The PDK used here is IHP SG13G2 with a modified .lib file: the timing, capacitance and power values were changed, while the .lef, .gds and wire RC files are unchanged. All results below are for the modified .lib, and differ from what the original PDK gives.

[src/rtl/fifo_rd_arbiter.sv]
// fifo_rd_arbiter: round-robin burst arbiter sharing one async-FIFO read port, returns id-tagged words
module fifo_rd_arbiter #(
  parameter int NREQ      = 4,
  parameter int IDW       = 2,
  parameter int DSIZE     = 8,
  parameter int BURST_LEN = 4,
  parameter int CNTW      = 3,
  parameter int STALL_TO  = 8
) (
  input  logic             i_rd_clk,
  input  logic             i_rd_rst_n,
  input  logic [NREQ-1:0]  i_req,
  input  logic             i_empty,
  input  logic [DSIZE-1:0] i_rd_data,
  output logic             o_rd_en,
  output logic [NREQ-1:0]  o_gnt,
  output logic             o_busy,
  output logic             o_valid,
  output logic [IDW-1:0]   o_id,
  output logic [DSIZE-1:0] o_data,
  output logic             o_last
);
  typedef enum logic {IDLE, BURST} state_t;
  state_t state, state_nx;
  logic [NREQ-1:0] gnt_nx;
  logic [IDW-1:0] owner, owner_nx, rr_last, rr_nx, win, cand;
  logic [CNTW-1:0] beat_cnt, beat_nx, stall_cnt, stall_nx;
  logic found, req_own, last_beat, exit_burst;
  always_comb begin
    win = '0;
    cand = '0;
    found = 1'b0;
    for (int k = 1; k <= NREQ; k++) begin
      cand = IDW'((int'(rr_last) + k) % NREQ);
      if (!found && i_req[cand]) begin
        win = cand;
        found = 1'b1;
      end
    end
  end
  assign req_own   = i_req[owner];
  assign o_rd_en   = (state == BURST) && req_own && !i_empty;
  assign last_beat = beat_cnt == CNTW'(BURST_LEN - 1);
  // a dropped request wins over an empty stall; otherwise pop end or stall timeout releases
  assign exit_burst = !req_own || (o_rd_en && last_beat) ||
                      (!o_rd_en && stall_cnt == CNTW'(STALL_TO - 1));
  assign o_busy = state == BURST;
  assign o_data = o_valid ? i_rd_data : '0;
  always_comb begin
    state_nx = state;
    gnt_nx   = o_gnt;
    owner_nx = owner;
    rr_nx    = rr_last;
    beat_nx  = beat_cnt;
    stall_nx = stall_cnt;
    if (state == IDLE) begin
      if (found && !i_empty) begin
        state_nx = BURST;
        gnt_nx   = NREQ'(1) << win;
        owner_nx = win;
        beat_nx  = '0;
        stall_nx = '0;
      end
    end else if (exit_burst) begin
      state_nx = IDLE;
      gnt_nx   = '0;
      rr_nx    = owner;
      beat_nx  = '0;
      stall_nx = '0;
    end else begin
      beat_nx  = o_rd_en ? beat_cnt + 1'b1 : beat_cnt;
      stall_nx = o_rd_en ? '0 : stall_cnt + 1'b1;
    end
  end
  always_ff @(posedge i_rd_clk or negedge i_rd_rst_n) begin
    if (!i_rd_rst_n) begin
      state     <= IDLE;
      o_gnt     <= '0;
      owner     <= '0;
      rr_last   <= IDW'(NREQ - 1);
      beat_cnt  <= '0;
      stall_cnt <= '0;
      o_valid   <= 1'b0;
      o_id      <= '0;
      o_last    <= 1'b0;
    end else begin
      state     <= state_nx;
      o_gnt     <= gnt_nx;
      owner     <= owner_nx;
      rr_last   <= rr_nx;
      beat_cnt  <= beat_nx;
      stall_cnt <= stall_nx;
      o_valid   <= o_rd_en;
      o_id      <= owner;
      o_last    <= o_rd_en && last_beat;
    end
  end
endmodule

[config.mk]
export PLATFORM = ihp-sg13g2
export DESIGN_NAME = fifo_rd_arbiter
export DESIGN_NICKNAME = d
export VERILOG_FILES = /design/src/rtl/fifo_rd_arbiter.sv
export SDC_FILE = /design/constraint.sdc
export NUM_CORES = 1
export LEC_CHECK = 0
export BUFFER_PORTS_ARGS = -buffer_cell sg13g2_buf_2
export CAP_MARGIN = 30
export CELL_PAD_IN_SITES_DETAIL_PLACEMENT = 2
export CELL_PAD_IN_SITES_GLOBAL_PLACEMENT = 2
export CORE_MARGIN = 24
export CORE_UTILIZATION = 31
export CTS_BUF_LIST = sg13g2_buf_8
export DETAILED_ROUTE_END_ITERATION = 8
export LIB_FILES = /design/modified/sg13g2_stdcell_typ_1p20V_25C.lib
export PLACE_DENSITY = 0.83
export RECOVER_POWER = 50
export SLEW_MARGIN = 15
export SYNTH_ARGS = -nofsm -noshare
export SYNTH_HDL_FRONTEND = slang
export SYNTH_SLANG_ARGS = --single-unit
[constraint.sdc]
create_clock -name i_rd_clk -period 1.3 [get_ports i_rd_clk]
set_clock_uncertainty 0.1 [all_clocks]
set_input_delay 0.065 -clock i_rd_clk [delete_from_list [all_inputs] [get_ports i_rd_clk]]
set_output_delay 0.065 -clock i_rd_clk [all_outputs]
set_load 0.005 [all_outputs]
[ihp-sg13g2_excerpts/config.mk]
# From ihp-sg13g2/config.mk (excerpt)
# A value set with ?= is a default, which the design's own settings replace.
export DONT_USE_CELLS += \
sg13g2_lgcp_1 \
sg13g2_sighold \
sg13g2_slgcp_1 \
sg13g2_dfrbp_2
export IO_PLACER_V ?= Metal2
export IO_PLACER_H ?= Metal3
export CORE_MARGIN ?= 17.5
export PLACE_DENSITY ?= 0.65
export MIN_ROUTING_LAYER    ?= Metal2
export MAX_ROUTING_LAYER    ?= Metal5
[ihp-sg13g2_excerpts/tech.lef]
# From ihp-sg13g2/lef/sg13g2_tech.lef (excerpt)
LAYER Metal1
  TYPE ROUTING ;
  DIRECTION HORIZONTAL ;
  PITCH 0.42 ;
  WIDTH 0.16 ;
END Metal1
LAYER Metal2
  TYPE ROUTING ;
  DIRECTION VERTICAL ;
  PITCH 0.48 ;
  WIDTH 0.20 ;
END Metal2
LAYER Metal3
  TYPE ROUTING ;
  DIRECTION HORIZONTAL ;
  PITCH 0.42 ;
  WIDTH 0.20 ;
END Metal3
LAYER Metal4
  TYPE ROUTING ;
  DIRECTION VERTICAL ;
  PITCH 0.48 ;
  WIDTH 0.20 ;
END Metal4
LAYER Metal5
  TYPE ROUTING ;
  DIRECTION HORIZONTAL ;
  PITCH 0.42 ;
  WIDTH 0.20 ;
END Metal5
# From ihp-sg13g2/lef/sg13g2_stdcell.lef (excerpt)
SITE CoreSite
  CLASS CORE ;
  SIZE 0.48 BY 3.78 ;
END CoreSite
[ihp-sg13g2_excerpts/setRC.tcl]
# From ihp-sg13g2/setRC.tcl (excerpt)
# Resistance in kohm and capacitance in pF, per um of wire. Final timing uses extracted values instead.
set_layer_rc -layer Metal2 -resistance 2.53519E-03 -capacitance 1.69121E-04
set_layer_rc -layer Metal3 -resistance 1.54329E-03 -capacitance 1.82832E-04
set_layer_rc -layer Metal4 -resistance 6.31424E-04 -capacitance 1.66454E-04
set_layer_rc -layer Metal5 -resistance 6.84051E-04 -capacitance 8.57431E-05
set_wire_rc -signal -resistance 2.07259E-03 -capacitance 1.73072E-04
set_wire_rc -clock -resistance 2.48603E-03 -capacitance 1.44812E-04
[ihp-sg13g2_excerpts/modified/cells.lib]
/* modified .lib (not the original values) */
/* An excerpt, not the whole library; the values are the modified ones that the flow read. Cells:
   for some kinds of gate, the type with the most instances after synthesis. It also covers part of
   the worst setup path after synthesis. Delay tables are given for some arcs of that path, cut to
   the rows and columns near its slews and loads. Of an arc's conditions, only those that set its
   delay on the path are kept. Further tables are examples, with their first few index points only.
   Other cells, attributes and tables are omitted. */
/* /design/modified/sg13g2_stdcell_typ_1p20V_25C.lib (modified) */
library (sg13g2_stdcell_typ_1p20V_25C) {
  delay_model : table_lookup;
  capacitive_load_unit (1,pf);
  leakage_power_unit : "1pW";
  time_unit : "1ns";
  voltage_unit : "1V";
  nom_voltage : 1.2;
  power_lut_template (POWER_7x7ds1) {
    variable_1 : input_transition_time;
    variable_2 : total_output_net_capacitance;
  }
  lu_table_template (TIMING_DELAY_7x7ds1) {
    variable_1 : input_net_transition;
    variable_2 : total_output_net_capacitance;
  }
  power_lut_template (passive_POWER_7x1ds1) {
    variable_1 : input_transition_time;
  }
  cell (sg13g2_a21o_1) {
    area : 12.7008;
    pin (X) {
      direction : "output";
      function : "((A1*A2)+B1)";
      timing () {
        related_pin : "B1";
        timing_sense : positive_unate;
        timing_type : combinational;
        when : "(A1 * !A2)";
        cell_rise (TIMING_DELAY_7x7ds1) {
          index_1 ("0.0966, 0.174, 0.3294");
          index_2 ("0.001, 0.0234");
          values ( \
            "0.120859, 0.215168", \
            "0.150398, 0.247951", \
            "0.191616, 0.295778" \
          );
        }
      }
    }
    pin (A1) {
      direction : "input";
      capacitance : 0.00260888;
    }
    pin (A2) {
      direction : "input";
      capacitance : 0.00269505;
    }
    pin (B1) {
      direction : "input";
      capacitance : 0.00252636;
    }
  }
  cell (sg13g2_a21oi_1) {
    area : 9.072;
    cell_leakage_power : 122.49;
    pin (Y) {
      direction : "output";
      function : "!((A1*A2)+B1)";
    }
    pin (A1) {
      direction : "input";
      capacitance : 0.00289336;
    }
    pin (A2) {
      direction : "input";
      capacitance : 0.00292751;
    }
    pin (B1) {
      direction : "input";
      capacitance : 0.00276316;
    }
  }
  cell (sg13g2_and2_1) {
    area : 9.072;
    cell_leakage_power : 199.535;
    pin (X) {
      direction : "output";
      function : "(A*B)";
      timing () {
        related_pin : "A";
        timing_sense : positive_unate;
        timing_type : combinational;
        cell_rise (TIMING_DELAY_7x7ds1) {
          index_1 ("0.0186, 0.0966, 0.174");
          index_2 ("0.001, 0.0234");
          values ( \
            "0.0543639, 0.110767", \
            "0.0807595, 0.137961", \
            "0.098081, 0.15596" \
          );
        }
      }
      internal_power () {
        related_pin : "B";
        rise_power (POWER_7x7ds1) {
          index_1 ("0.0186, 0.0966");
          index_2 ("0.001, 0.0234");
          values ( \
            "0.00643649, 0.006768", \
            "0.00623342, 0.00653018" \
          );
        }
      }
    }
    pin (A) {
      direction : "input";
      capacitance : 0.00233916;
    }
    pin (B) {
      direction : "input";
      capacitance : 0.00233323;
    }
  }
  cell (sg13g2_buf_1) {
    area : 7.2576;
    cell_leakage_power : 97.079;
    pin (X) {
      direction : "output";
      function : "A";
    }
    pin (A) {
      direction : "input";
      capacitance : 0.00167491;
    }
  }
  cell (sg13g2_buf_4) {
    area : 14.5152;
    pin (X) {
      direction : "output";
      function : "A";
      timing () {
        related_pin : "A";
        timing_sense : positive_unate;
        timing_type : combinational;
        cell_fall (TIMING_DELAY_7x7ds1) {
          index_1 ("0.0186, 0.0966, 0.174");
          index_2 ("0.001, 0.0936");
          values ( \
            "0.0861735, 0.174771", \
            "0.137786, 0.227776", \
            "0.171844, 0.264713" \
          );
        }
      }
    }
    pin (A) {
      direction : "input";
      capacitance : 0.00273959;
    }
  }
  cell (sg13g2_dfrbpq_1) {
    area : 48.9888;
    cell_leakage_power : 781.089;
    pin (Q) {
      direction : "output";
      function : "IQ";
      timing () {
        related_pin : "CLK";
        timing_sense : non_unate;
        timing_type : rising_edge;
        cell_rise (TIMING_DELAY_7x7ds1) {
          index_1 ("0.0186, 0.0966, 0.174");
          index_2 ("0.001, 0.0234");
          values ( \
            "0.182885, 0.259221", \
            "0.226843, 0.303851", \
            "0.256876, 0.333742" \
          );
        }
      }
    }
    pin (CLK) {
      direction : "input";
      capacitance : 0.00221574;
      internal_power () {
        rise_power (passive_POWER_7x1ds1) {
          index_1 ("0.0186, 0.0966");
          values ( \
            "0.00673855, 0.0065029" \
          );
        }
      }
    }
    pin (D) {
      direction : "input";
      capacitance : 0.0011357;
    }
    pin (RESET_B) {
      direction : "input";
      capacitance : 0.00406933;
    }
    ff (IQ,IQN) {
      clear : "RESET_B'";
      clocked_on : "CLK";
      next_state : "D";
    }
  }
  cell (sg13g2_inv_1) {
    area : 5.4432;
    cell_leakage_power : 71.8236;
    pin (Y) {
      direction : "output";
      function : "!(A)";
      timing () {
        related_pin : "A";
        timing_sense : negative_unate;
        timing_type : combinational;
        cell_rise (TIMING_DELAY_7x7ds1) {
          index_1 ("0.0186, 0.0966");
          index_2 ("0.001, 0.0234");
          values ( \
            "0.020976, 0.0865948", \
            "0.0406301, 0.129927" \
          );
        }
      }
    }
    pin (A) {
      direction : "input";
      capacitance : 0.00209324;
    }
  }
  cell (sg13g2_mux2_1) {
    area : 18.144;
    cell_leakage_power : 229.095;
    pin (X) {
      direction : "output";
      function : "(!S*A0)+(S*A1)";
    }
    pin (A0) {
      direction : "input";
      capacitance : 0.00214102;
    }
    pin (A1) {
      direction : "input";
      capacitance : 0.00222115;
    }
    pin (S) {
      direction : "input";
      capacitance : 0.00388874;
    }
  }
  cell (sg13g2_mux2_2) {
    area : 19.9584;
    pin (X) {
      direction : "output";
      function : "(!S*A0)+(S*A1)";
      timing () {
        related_pin : "S";
        timing_sense : negative_unate;
        timing_type : combinational;
        when : "(A0 * !A1)";
        cell_fall (TIMING_DELAY_7x7ds1) {
          index_1 ("0.0186, 0.0966");
          index_2 ("0.001, 0.0468");
          values ( \
            "0.183954, 0.274337", \
            "0.222315, 0.312987" \
          );
        }
      }
    }
    pin (A0) {
      direction : "input";
      capacitance : 0.0021345;
    }
    pin (A1) {
      direction : "input";
      capacitance : 0.00221396;
    }
    pin (S) {
      direction : "input";
      capacitance : 0.00388248;
    }
  }
  cell (sg13g2_nand2_1) {
    area : 7.2576;
    cell_leakage_power : 100.745;
    pin (Y) {
      direction : "output";
      function : "!(A*B)";
      timing () {
        related_pin : "A";
        timing_sense : negative_unate;
        timing_type : combinational;
        cell_rise (TIMING_DELAY_7x7ds1) {
          index_1 ("0.0186, 0.0966, 0.174");
          index_2 ("0.001, 0.0234, 0.039");
          values ( \
            "0.0222636, 0.0851231, 0.127494", \
            "0.0428315, 0.126923, 0.170805", \
            "0.0530957, 0.160042, 0.209165" \
          );
        }
      }
    }
    pin (A) {
      direction : "input";
      capacitance : 0.00219331;
    }
    pin (B) {
      direction : "input";
      capacitance : 0.00226337;
    }
  }
  cell (sg13g2_nor4_1) {
    area : 10.8864;
    cell_leakage_power : 111.733;
    pin (Y) {
      direction : "output";
      function : "!(A+B+C+D)";
      timing () {
        related_pin : "B";
        timing_sense : negative_unate;
        timing_type : combinational;
        cell_rise (TIMING_DELAY_7x7ds1) {
          index_1 ("0.0186, 0.0966");
          index_2 ("0.001, 0.0234");
          values ( \
            "0.105424, 0.358925", \
            "0.129233, 0.383902" \
          );
        }
      }
    }
    pin (A) {
      direction : "input";
      capacitance : 0.00232966;
    }
    pin (B) {
      direction : "input";
      capacitance : 0.00234234;
    }
    pin (C) {
      direction : "input";
      capacitance : 0.00231842;
    }
    pin (D) {
      direction : "input";
      capacitance : 0.00220942;
    }
  }
  cell (sg13g2_o21ai_1) {
    area : 9.072;
    cell_leakage_power : 158.3;
    pin (Y) {
      direction : "output";
      function : "!((A1+A2)*B1)";
      timing () {
        related_pin : "A1";
        timing_sense : negative_unate;
        timing_type : combinational;
        cell_fall (TIMING_DELAY_7x7ds1) {
          index_1 ("0.174, 0.3294, 0.6408");
          index_2 ("0.001, 0.0234, 0.039");
          values ( \
            "0.0880883, 0.202172, 0.268572", \
            "0.109241, 0.249458, 0.323352", \
            "0.13484, 0.321889, 0.411472" \
          );
        }
      }
      internal_power () {
        related_pin : "B1";
        rise_power (POWER_7x7ds1) {
          index_1 ("0.0186, 0.0966, 0.174");
          index_2 ("0.001, 0.0234, 0.039");
          values ( \
            "0.00158805, 0.00206962, 0.00206247", \
            "0.00144423, 0.0018483, 0.00188484", \
            "0.00158327, 0.00171265, 0.00184052" \
          );
        }
      }
    }
    pin (A1) {
      direction : "input";
      capacitance : 0.00259609;
    }
    pin (A2) {
      direction : "input";
      capacitance : 0.00257226;
    }
    pin (B1) {
      direction : "input";
      capacitance : 0.00247142;
    }
  }
  cell (sg13g2_or4_1) {
    area : 14.5152;
    cell_leakage_power : 95.5639;
    pin (X) {
      direction : "output";
      function : "(A+B+C+D)";
      timing () {
        related_pin : "A";
        timing_sense : positive_unate;
        timing_type : combinational;
        cell_rise (TIMING_DELAY_7x7ds1) {
          index_1 ("0.0186, 0.0966, 0.174");
          index_2 ("0.001, 0.0234, 0.039");
          values ( \
            "0.0992985, 0.201671, 0.266623", \
            "0.162626, 0.264773, 0.329747", \
            "0.206387, 0.310349, 0.375087" \
          );
        }
      }
    }
    pin (A) {
      direction : "input";
      capacitance : 0.00235494;
    }
    pin (B) {
      direction : "input";
      capacitance : 0.00227241;
    }
    pin (C) {
      direction : "input";
      capacitance : 0.00224259;
    }
    pin (D) {
      direction : "input";
      capacitance : 0.00216788;
    }
  }
}
(results with the modified .lib)
**Cells and area after synthesis, for the excerpt's cell types**

Instances and area:

| cell type | number | area of all instances (sq um) |
|---|---|---|
| dfrbpq_1 | 19 | 930.8 |
| and2_1 | 13 | 117.9 |
| o21ai_1 | 13 | 117.9 |
| nand2_1 | 12 | 87.1 |
| a21oi_1 | 7 | 63.5 |
| inv_1 | 7 | 38.1 |
| mux2_1 | 4 | 72.6 |
| nor4_1 | 4 | 43.5 |
| a21o_1 | 3 | 38.1 |
| mux2_2 | 2 | 39.9 |
| buf_1 | 2 | 14.5 |
| buf_4 | 1 | 14.5 |
| or4_1 | 1 | 14.5 |
| other types (12) | 26 | 273.9 |
| total | 114 | 1866.9 |

**Slew, load and delay along the worst setup path after synthesis**

Ideal clock, no wire load.

- Kind: flip-flop to flip-flop
- Launch clock arrival: 0.0000 ns

Arcs:

| cell type | pins | transitions | input slew (ns) | fanout | output load (pF) | arc delay (ns) | arrival at the output (ns) |
|---|---|---|---|---|---|---|---|
| dfrbpq_1 | CLK->Q | rise->rise | 0.0000 | 5 | 0.0133 | 0.2142 | 0.2142 |
| mux2_2 | S->X | rise->fall | 0.0752 | 2 | 0.0057 | 0.2210 | 0.4352 |
| a22oi_1 | B1->Y | fall->rise | 0.0464 | 7 | 0.0169 | 0.2267 | 0.6619 |
| o21ai_1 | A1->Y | rise->fall | 0.2502 | 1 | 0.0026 | 0.1077 | 0.7695 |
| buf_4 | A->X | fall->fall | 0.0620 | 8 | 0.0194 | 0.1326 | 0.9022 |
| nor4_1 | B->Y | fall->rise | 0.0430 | 1 | 0.0026 | 0.1309 | 1.0330 |
| a21o_1 | B1->X | rise->rise | 0.1057 | 1 | 0.0011 | 0.1249 | 1.1579 |

- Data arrival time: 1.1579 ns
- Data required time: 1.0607 ns
- Setup slack: -0.0972 ns

(results with the modified .lib)
==> metrics <==
status=complete, but fails checks; failing checks=negative setup slack; ranking of synthesized cells by area=dfrbpq_1, and2_1, o21ai_1; diodes inserted=0; Main synth FF type=dfrbpq_1; H-tree depth=2; Worst VDD drop=0.00256 V; nets=188; DRT antenna net count=0; mean post-synth cell area=16.4 µm²; mean routed wirelength per cell=31.5 µm; leakage power=306 nW; Bufs on Longest Clock Path=2; worst hold slack=0.0792 ns; router iterations before antenna repair=4; total CTS buffers=5; share of post-route cells with drive strength above 1=0.282; antenna violations before repair=0; P&R area growth vs syn=32.4%; max frequency=0.680 GHz; worst path required time=1.25 ns; commonest non-fill, non-tap cells in the layout=buf_2, buf_1, dfrbpq_1; fin crit period=1.47 ns; mux cell area share after synthesis=0.0603; die area=15800 µm²; detailed-route via count=1040; Synth area leader=dfrbpq_1; WP data arrival=1.42 ns; clock tree sinks=19; worst-margin pin slew=0.289 ns; simple-gate portion of the synthesized area=0.243; Placer Congestion=0.494; Yosys cell types=25; largest net degree at the start of global routing=9; hold buffers post-CTS=0; starting density of the core=0.336; cell family with most CP delay=compound AO/OA/AOI/OAI gates; Reg clk slew, reported paths=0.04 ns; TritonCTS clock tree=done; Port Buf Inserts=32; GRT Overall Usage=0.0448; sequential cell area fraction in the yosys report=0.499; headroom to the max-slew limit=0.885; crit path max fanout=5; Final setup viols=12; YS warnings=1; Compound-Gate Fraction of Synth Area=0.145; Final Hold Viols=0; first-pass GRT wire length=7580 µm; Synth Cell Area=1870 µm²; commonest non-fill, non-tap cell in the layout=buf_2; Hold WC Path Type=primary input to flop; Synthesized Nets=129; post-route setup slack=-0.171 ns; Final HPWL DP=3950 µm; clk root buf=buf_8; grt total ovfl=0; Top Ports=33; final setup TNS=-0.701 ns; flops & latches, synth=19; Worst path slowest cell=dfrbpq_2; fin util=0.445; DRC violations left=0; RSZ-0062 raised after global routing=true; Tap Cells=0; largest family of logic cells by synthesized area=simple AND/OR/NAND/NOR gates; Via density=5.98; Max-cap violations=0; initial DRC count=41; pwr dens=783 nW/µm²; max-fanout violation count=0; Routed WL=5490 µm; Core Rows=19; width of the die=126 µm; Worst Path Buf+Inv=1; final slew viol count=0; die height=126 µm; critical path endpoint category=flop; slowest stage delay, CP=0.24 ns; startpoint type of the worst setup path=flop; class of the most critical setup path=flop to flop; Core ar.=5550 µm²; Clock Latency Late Sink=0.20 ns; XOR/XNOR Fraction of Synth Area=0; Mapped Cells=114; crit-path cells=mux2_2 -> a22oi_1 -> o21ai_1 -> buf_1 -> nor4_2 -> a21o_1; fin crit share=1.13; number of global-route vias before repair=1031; share of the synthesized area in the top cell type=0.499
## worst register-to-register path, stage by stage, from the launching register on
cell and delay (ns):
dfrbpq_2 0.24, mux2_2 0.22, a22oi_1 0.17, o21ai_1 0.18
buf_1 0.18, nor4_2 0.11, a21o_1 0.14
## cell usage after synthesis, types with 2 or more instances
| cell | number |
|---|---|
| mux2_1 | 4 |
| mux2_2 | 2 |
| dfrbpq_1 | 19 |
| a21o_1 | 3 |
| nor3_1 | 4 |
| nand2_1 | 12 |
| inv_1 | 7 |
| nor2_1 | 2 |
| a22oi_1 | 2 |
| o21ai_1 | 13 |
| nand2b_1 | 3 |
| nand3b_1 | 3 |
| nor4_1 | 4 |
| buf_1 | 2 |
| and2_1 | 13 |
| nand3_1 | 4 |
| nor2b_1 | 3 |
| a21oi_1 | 7 |
## metrics by stage
step,instances,instance area (µm²),total power (W),worst slack [ns]
global route,174,2470,0.00209,-0.223
CTS,160,2340,0.00181,-0.0694
global placement,149,2180,0.00135,0.0244
finish,174,2470,0.00193,-0.171
detailed placement,149,2180,0.00139,-0.0580
floorplan,114,1910,0.00116,-0.00608
## power breakdown
group | total (W) | switching, W | internal (W)
clock | 0.000385 | 0.000144 | 0.000241
sequential | 0.000779 | 0.000107 | 0.000672
combinational | 0.000771 | 0.000405 | 0.000366
total | 0.00193 | 0.000656 | 0.00128
## state kept, by name (all words and copies together) (netlist names)
register	cells
beat_cnt	3
o_busy	1
o_gnt	4
o_id	2
o_last	1
o_valid	1
owner	2
rr_last	2
stall_cnt	3
## area by class of cell
type	instances	area (µm²)
clock buffers	5	118
clock inverters	3	16.3
fillers	377	3080
inverters	7	38.1
multi-input cells	83	876
flip-flops and latches	19	934
repair buffers	57	488
## per-layer routing
| layer | vias to the layer above | global-route usage | routed length, µm |
|---|---|---|---|
| Metal1 | 532 | - | - |
| Metal3 | 10 | 0.0636 | 1990 |
| Metal4 | 0 | 0 | 47 |
| Metal5 | - | 0 | 0 |
| Metal2 | 498 | 0.122 | 3450 |
## final timing paths
| kind | cells after the start | slack [ns] | endpoint | start |
|---|---|---|---|---|
| worst max-delay path | 6 | -0.17 | o_gnt[0] | owner[1] |
| worst min-delay path | 3 | 0.08 | o_last | i_empty |
| worst max register to register | 6 | -0.17 | o_gnt[0] | owner[1] |
| worst min register to register | 0 | 0.18 | o_id[1] | owner[1] |
| max in group asynchronous | 2 | 0.57 | owner[0] | i_rd_rst_n |
| min in group asynchronous | 1 | 0.18 | stall_cnt[2] | i_rd_rst_n |
## what timing repair did
action	4_1_cts	5_1_grt
pin swaps	4	6
endpoints found under the setup margin	11	14
cloned	0	0
resized for setup	3	5
setup buffers	3	14
hold endpoints to repair	0	0
## kinds of logic after synthesis
| group | Yosys count |
|---|---|
| compound gates | 27 |
| buf+inv | 12 |
| flops | 19 |
| mux | 6 |
| simple gates | 50 |
Power figures use the tool's default switching activity.
